## config.mk

```make
export PLATFORM = asap7
export DESIGN_NAME = cross_power_conj_mult
export DESIGN_NICKNAME = d
export VERILOG_FILES = /design/src/rtl/cross_power_conj_mult.sv
export SDC_FILE = /design/constraint.sdc
export NUM_CORES = 2
export LEC_CHECK = 0
export ABC_AREA = 0
export BUFFER_PORTS_ARGS = -buffer_cell BUFx2_ASAP7_75t_R
export CELL_PAD_IN_SITES_DETAIL_PLACEMENT = 2
export CELL_PAD_IN_SITES_GLOBAL_PLACEMENT = 2
export CORE_MARGIN = 1.2
export CORE_UTILIZATION = 43
export CORNER = BC
export CTS_BUF_LIST = BUFx8_ASAP7_75t_R
export CTS_CLUSTER_SIZE = 30
export DETAILED_ROUTE_END_ITERATION = 10
export PLACE_DENSITY_LB_ADDON = 0.25
export RECOVER_POWER = 50
export SETUP_SLACK_MARGIN = 15.0
export SLEW_MARGIN = 20
export SYNTH_ARGS = -nofsm -noshare
export SYNTH_HDL_FRONTEND = slang
export SYNTH_SLANG_ARGS = --single-unit
export TNS_END_PERCENT = 100
```

## constraint.sdc

```tcl
# times in ps, capacitances in fF
create_clock -name clk -period 1045 [get_ports clk]
set_input_delay 104.5 -clock clk [delete_from_list [all_inputs] [get_ports clk]]
set_output_delay 104.5 -clock clk [all_outputs]
set_load 1 [all_outputs]
```

## src/rtl/cross_power_conj_mult.sv

```systemverilog
// Cross-power stage of the phase-correlation datapath: joins spectra A and B,
// forms A*conj(B) per bin, rounds/scales/saturates it, and frames the output stream.
module cross_power_conj_mult #(
  parameter int DW    = 16,
  parameter int N     = 128,
  parameter int ROWS  = 128,
  parameter int SHIFT = 15
) (
  input  logic          clk,
  input  logic          rst_n,
  input  logic [2*DW-1:0] s_a_tdata,
  input  logic          s_a_tvalid,
  output logic          s_a_tready,
  input  logic [2*DW-1:0] s_b_tdata,
  input  logic          s_b_tvalid,
  output logic          s_b_tready,
  output logic [2*DW-1:0] m_tdata,
  output logic          m_tvalid,
  input  logic          m_tready,
  output logic          m_tlast,
  output logic          frame_done,
  output logic          ovf,
  input  logic          ovf_clr
);

  localparam int PW  = 2 * DW;
  localparam int SW  = 2 * DW + 1;
  localparam int RW  = 2 * DW + 2;
  localparam int CW  = (N > 1) ? $clog2(N) : 1;
  localparam int RBW = (ROWS > 1) ? $clog2(ROWS) : 1;
  localparam logic signed [RW-1:0] RND  = RW'(64'd1 << (SHIFT - 1));
  localparam logic signed [RW-1:0] MAXV = RW'((64'd1 << (DW - 1)) - 64'd1);
  localparam logic signed [RW-1:0] MINV = ~MAXV;

  // Returns {clipped, value}: round half up, arithmetic shift, clamp to DW bits.
  function automatic logic [DW:0] round_sat(input logic signed [SW-1:0] x);
    logic signed [RW-1:0] r;
    r = (RW'(x) + RND) >>> SHIFT;
    if (r > MAXV)      return {1'b1, MAXV[DW-1:0]};
    else if (r < MINV) return {1'b1, MINV[DW-1:0]};
    else               return {1'b0, r[DW-1:0]};
  endfunction

  logic signed [DW-1:0] ar, ai, br, bi;
  logic stall, en, accept, xfer, col_last, row_last;
  logic [DW:0] re_rs, im_rs;

  logic                 v1_d, v1_q, v2_d, v2_q;
  logic signed [PW-1:0] p_rr_d, p_rr_q, p_ii_d, p_ii_q, p_ir_d, p_ir_q, p_ri_d, p_ri_q;
  logic signed [SW-1:0] re_s_d, re_s_q, im_s_d, im_s_q;
  logic                 m_tvalid_d, m_tvalid_q;
  logic [PW-1:0]        m_tdata_d, m_tdata_q;
  logic                 ovf_d, ovf_q, frame_done_d, frame_done_q;
  logic [CW-1:0]        col_d, col_q;
  logic [RBW-1:0]       row_d, row_q;

  assign ar = s_a_tdata[DW-1:0];
  assign ai = s_a_tdata[2*DW-1:DW];
  assign br = s_b_tdata[DW-1:0];
  assign bi = s_b_tdata[2*DW-1:DW];

  assign stall    = m_tvalid_q & ~m_tready;
  assign en       = ~stall;
  assign xfer     = m_tvalid_q & m_tready;
  assign col_last = (col_q == CW'(N - 1));
  assign row_last = (row_q == RBW'(ROWS - 1));

  // Readies are gated by rst_n so nothing is acknowledged while held in reset.
  assign s_a_tready = rst_n & s_b_tvalid & en;
  assign s_b_tready = rst_n & s_a_tvalid & en;
  assign accept     = rst_n & s_a_tvalid & s_b_tvalid & en;

  assign re_rs = round_sat(re_s_q);
  assign im_rs = round_sat(im_s_q);

  assign m_tdata    = m_tdata_q;
  assign m_tvalid   = m_tvalid_q;
  assign m_tlast    = m_tvalid_q & col_last;
  assign frame_done = frame_done_q;
  assign ovf        = ovf_q;

  always_comb begin
    v1_d = v1_q;  v2_d = v2_q;  m_tvalid_d = m_tvalid_q;
    p_rr_d = p_rr_q;  p_ii_d = p_ii_q;  p_ir_d = p_ir_q;  p_ri_d = p_ri_q;
    re_s_d = re_s_q;  im_s_d = im_s_q;
    m_tdata_d = m_tdata_q;
    col_d = col_q;  row_d = row_q;
    if (en) begin
      v1_d       = accept;
      v2_d       = v1_q;
      m_tvalid_d = v2_q;
    end
    if (accept) begin
      p_rr_d = PW'(ar) * PW'(br);
      p_ii_d = PW'(ai) * PW'(bi);
      p_ir_d = PW'(ai) * PW'(br);
      p_ri_d = PW'(ar) * PW'(bi);
    end
    if (en && v1_q) begin
      re_s_d = SW'(p_rr_q) + SW'(p_ii_q);
      im_s_d = SW'(p_ir_q) - SW'(p_ri_q);
    end
    if (en && v2_q) m_tdata_d = {im_rs[DW-1:0], re_rs[DW-1:0]};
    // Clear wins over a set landing in the same cycle.
    ovf_d = ovf_q | (en & v2_q & (re_rs[DW] | im_rs[DW]));
    if (ovf_clr) ovf_d = 1'b0;
    if (xfer) begin
      col_d = col_last ? '0 : col_q + CW'(1);
      if (col_last) row_d = row_last ? '0 : row_q + RBW'(1);
    end
    frame_done_d = xfer & col_last & row_last;
  end

  always_ff @(posedge clk or negedge rst_n) begin
    if (!rst_n) begin
      v1_q <= 1'b0;  v2_q <= 1'b0;  m_tvalid_q <= 1'b0;
      p_rr_q <= '0;  p_ii_q <= '0;  p_ir_q <= '0;  p_ri_q <= '0;
      re_s_q <= '0;  im_s_q <= '0;
      m_tdata_q <= '0;
      ovf_q <= 1'b0;  frame_done_q <= 1'b0;
      col_q <= '0;  row_q <= '0;
    end else begin
      v1_q <= v1_d;  v2_q <= v2_d;  m_tvalid_q <= m_tvalid_d;
      p_rr_q <= p_rr_d;  p_ii_q <= p_ii_d;  p_ir_q <= p_ir_d;  p_ri_q <= p_ri_d;
      re_s_q <= re_s_d;  im_s_q <= im_s_d;
      m_tdata_q <= m_tdata_d;
      ovf_q <= ovf_d;  frame_done_q <= frame_done_d;
      col_q <= col_d;  row_q <= row_d;
    end
  end

endmodule

```

# Word-level counts from Yosys, hierarchy flattened
# Cells that the tools add are included.
totals:
  wordCells: 57
  output_inout_bits: 38
  regBits: 245
  inputBits: 70
op_classes:
  bitwise: 17
  multipliers: 4
  n_eq_ne: 2
  muxes: 7
  n_reduce_logical: 3
  addsub: 6
  magnitude_cmp: 4
op_table:
  columns: ["cell", "count"]
  rows:
  - ["16-bit by 16-bit multiplier with 32-bit output", 4]
  - ["33-bit by 16-bit adder with 34-bit output, second input constant", 2]
  - ["17-bit 2-to-1 mux", 4]
  - ["19-bit by 16-bit > comparator with 1-bit output, second input constant", 2]
  - ["19-bit by 16-bit < comparator with 1-bit output, second input constant", 2]
  - ["32-bit by 32-bit adder with 33-bit output", 1]
  - ["32-bit by 32-bit subtractor with 33-bit output", 1]
  - ["7-bit by 1-bit adder with 7-bit output, second input constant", 2]
  - ["7-bit equality test, second input constant", 2]
  - ["7-bit 2-to-1 mux", 2]
  - ["1-bit bitwise AND", 13]
  - ["1-bit logical AND", 2]
  - ["1-bit NOT", 2]
  - ["1-bit bitwise OR", 2]
  - ["2-bit AND reduction", 1]
  - ["1-bit 2-to-1 mux", 1]

# Logic depth before layout (Yosys ltp)
depth:
  depth_word: 8
  depth_mapped: 32
  depth_no_buf: 29

# Worst setup path before layout
# No wires, ideal clock.
synth_timing:
  path_kind: "input -> register"
  start: "input port s_a_tdata[17]"
  end: "register p_ir_q[24]"
  n_path_buf: 5
  setup_time_ps: 14.7
  arrival_ps: 808.7
  required_time_ps: 1030.3
  path_slack_ps: 221.6
  cell_stages: 27
  path_cell_list: "BUFx3 > BUFx2 > BUFx2 > BUFx2 > AND2x2 > FAx1 > INVx1 > FAx1 > INVx1 > AND3x1 > BUFx3 > FAx1 > XOR2x2 > FAx1 > INVx1 > OR5x1 > AO211x2 > AND5x1 > NAND2x1 > AND4x1 > OA211x2 > OR3x1 > OAI21x1 > OA211x2 > OA31x2 > XNOR2x2 > OA21x2"
synth_between:
  elab_chain_len: 1
synth_lines:
  columns: ["element", "line_no", "source"]
  rows:
  - ["from (decl)", "11", "input logic [2*DW-1:0] s_a_tdata,"]
  - ["16-bit by 16-bit multiplier with 32-bit output", "96", "p_ir_d = PW'(ai) * PW'(br);"]
  - ["to (signal assigned)", "124", "p_rr_q <= p_rr_d; p_ii_q <= p_ii_d; p_ir_q <= p_ir_d; p_ri_q <= p_ri_d;"]
  - ["to (decl)", "49", "logic signed [PW-1:0] p_rr_d, p_rr_q, p_ii_d, p_ii_q, p_ir_d, p_ir_q, p_ri_d, p_ri_q;"]
# Every way passes these cells.
# A chain may end at the register's enable or synchronous reset.

# Final worst setup path
layout_timing:
  start: "input port s_a_tdata[20]"
  end: "register p_ir_q[28]"
# The elaborated chain is that of the path after synthesis.

==> run summary <==
Post-Route WL: 19300 µm
RSZ-0062 raised after global routing: no
Worst EP required: 1096 ps
Setup crit start kind: input port
DR vias: 49500
Die Area: 1900 µm²
residual DRC count: 0
global-route wire length before repair: 29300 µm
Max Buffers Root-to-Sink: 3
CP max FO: 31
Via density: 7.23
status: finished with violations
WHS Endpoint: m_tdata[3]$_DFFE_PN0P_
Top FF cell, synth: DFFASRHQNx1
input/output buffers: 107
CTS buffer count: 29
post-synthesis xor/xnor area fraction: 0.147
Gate Count Post-Synth: 6372
TNS Setup: 0 ps
worst reg2reg startpoint: p_rr_q[6]$_DFFE_PN0P_
Initial Utilization: 0.435
All-Layer GR Usage: 0.123
Max Transition Viols Final: 106
Synth Cell Area: 729 µm²
Die Span X: 43.6 µm
async set-reset flop share out of synthesis: 1.00
Critical Path AT: 927 ps
Max Fclk: 1140 MHz
share of cells above drive strength 1: 0.384
R2R setup slack: 622 ps
final cell count without fillers: 6850
dpl hpwl: 15700 µm
clock root cell: BUFx8
simple logic cell fraction of the synthesized area: 0.221
post-cts hold buffer count: 0
hold path cells: 1
complex-gate fraction of the synthesized area: 0.0960
Worst R2R Path Depth: 15
Clock Sink Count: 217
Routed Antenna Nets: 0
first drt pass iteration count: 4
Final min period: 877 ps
Max-Cap Viols: 1
FF+latch count, synth: 217
Tcrit/Tclk final: 0.839
Post-Place Cell Area: 738 µm²
# setup viols final: 0
number of global-route vias before repair: 50300
Hold Crit Start: m_tdata[3]$_DFFE_PN0P_
Clock transition at path regs: 12 ps
Core Area: 1680 µm²
largest family of logic cells by synthesized area: adder cells
largest net degree at the start of global routing: 106
Worst slew margin: -0.261
nets: 7448
Area growth syn-to-layout: 2.25%
Setup CP Type: input port to flip-flop
RR Endpoint: re_s_q[31]$_DFFE_PN0P_
Antenna diodes: 0
gr ovfl total: 0
Hold Violations, Final: 0
actual slew at the worst max-slew pin: 404 ps
H-Tree Depth: 1
Initial DRC Count: 1180
clk_skew: 5.69 ps
CP endpoint kind: flip-flop
RePlAce Congestion: 0.591
adder-cell share of the synthesized area: 0.297
post-CTS setup repair buffer count: 0
Chip Height: 43.6 µm
Seq/Total Area, Yosys: 0.113
dpl cells: 6798
Final Instance Area: 746 µm²
Synth cell types: 45
FP Rows: 151
TritonCTS clock tree: built
worst hold slack: 39.3 ps
Synth Area per Inst: 0.114 µm²
Hold WC Path Type: flip-flop to flip-flop
Yosys warnings: 1
IO Pins: 108
Resized Gates After CTS: 0
DR WL/cell: 2.82 µm
failing checks: max-capacitance violations, max-slew violations
Clk Latency, worst-skew pair: 69 ps
placed cells by master (no fill, tap or decap), types with 5 or more instances in the layout:
| master | instances |
|---|---|
| BUFx2 | 109 |
| AO32x1 | 7 |
| OA22x2 | 12 |
| AND2x2 | 1031 |
| TIEHIx1 | 217 |
| OAI21x1 | 37 |
| XNOR2x1 | 8 |
| NOR3x1 | 5 |
| AO21x1 | 139 |
| DFFASRHQNx1 | 217 |
| XOR2x2 | 234 |
| OR3x1 | 67 |
| NAND2x1 | 245 |
| BUFx3 | 23 |
| OR5x1 | 9 |
| OA211x2 | 71 |
| AO22x1 | 8 |
| AND4x1 | 13 |
| BUFx8 | 38 |
| AO221x1 | 23 |
| NOR2x1 | 197 |
| MAJx2 | 208 |
| AO211x2 | 5 |
| AND3x1 | 127 |
| OR2x2 | 94 |
| FAx1 | 927 |
| OR4x1 | 21 |
| OA222x2 | 5 |
| OA31x2 | 13 |
| AOI21x1 | 89 |
| INVx1 | 1613 |
| XNOR2x2 | 423 |
| AOI211x1 | 5 |
| OA21x2 | 201 |
area by class of cell:
| cell class | count | area [µm²] |
|---|---|---|
| fill | 11300 | 930 |
| clock buffer | 38 | 6.65 |
| tie | 217 | 9.49 |
| tap | 378 | 11.0 |
| clock inverter | 14 | 1.28 |
| inverter | 1606 | 70.2 |
| timing repair buffer | 135 | 10.4 |
| sequential | 217 | 82.3 |
| multi-input combinational | 4245 | 554 |
critical path, cell delays in order:
cell and delay, ps:
BUFx2 40, AND2x2 32, FAx1 94, INVx1 45, AND3x1 39, FAx1 56, XOR2x2 34, FAx1 145
INVx1 55, OR5x1 29, AO211x2 20, AND5x1 33, NAND2x1 8, AND4x1 13, OA211x2 26, OR3x1 29
OAI21x1 18, OA211x2 27, OA211x2 23, XNOR2x1 16, OA21x2 16
stage by stage:
stage                      util  setup slack (ps)
after floorplan               -               222
after global placement    0.440               111
after detailed placement  0.440               105
after CTS                 0.445               179
after global routing      0.445               147
final                     0.445               168
cell families after synthesis:
kind of cell / count (synthesis)
compound gates: 626
xor+xnor: 666
fa+ha+maj: 1135
buf+inv: 1909
flops: 217
other cells: 1
simple gates: 1818
sequential cells by signal, summed over array words and instances, names as in the netlist:
register and count:
im_s_q 19, m_tvalid 1, p_ir_q 32, re_s_q 19
row_q 7, v1_q 1, frame_done 1, p_ri_q 32
p_ii_q 32, ovf 1, p_rr_q 32, m_tdata 32
col_q 7, v2_q 1
worst max path at each step:
stage                             end  slack, ps  depth (start not counted)           from
2_1_floorplan  p_ir_q[24]$_DFFE_PN0P_        222                         27  s_a_tdata[17]
3_3_place_gp   p_ir_q[24]$_DFFE_PN0P_        111                         21  s_a_tdata[20]
3_5_place_dp   p_ir_q[28]$_DFFE_PN0P_        105                         21  s_a_tdata[20]
4_1_cts        p_ir_q[28]$_DFFE_PN0P_        179                         21  s_a_tdata[20]
5_1_grt        p_ir_q[28]$_DFFE_PN0P_        147                         21  s_a_tdata[20]
6_report       p_ir_q[28]$_DFFE_PN0P_        168                         21  s_a_tdata[20]
per-layer routing:
| metal | vias up | wire [µm] | global-route usage | share of wire |
|---|---|---|---|---|
| M7 | - | 0 | 0 | 0 |
| M4 | 165 | 1680 | 0.0280 | 0.087 |
| M3 | 2061 | 10000 | 0.268 | 0.52 |
| M5 | 0 | 365 | 0.0140 | 0.019 |
| M6 | 0 | 0 | 0 | 0 |
| M2 | 30700 | 7220 | 0.284 | 0.37 |
| M1 | 16600 | - | - | - |
synthesized netlist by cell type (all sizes together), types with 71 or more instances:
library cell | instances | area (µm²)
AOI21 | 89 | 10.4
AND3 | 127 | 11.1
DFFASRHQN | 217 | 82.3
INV | 1606 | 70.2
AO21 | 141 | 12.4
XOR2 | 235 | 37.7
BUF | 303 | 22.3
OA21 | 201 | 20.5
NAND2 | 245 | 21.4
NOR2 | 197 | 17.2
OR2 | 94 | 8.22
MAJ | 208 | 27.3
AND2 | 1032 | 90.3
FA | 927 | 189
OA211 | 71 | 8.28
XNOR2 | 431 | 69.2
Power is left out: the tool's default activity adds up to more than one toggle a clock period on the data nets, which glitch-free logic cannot reach.
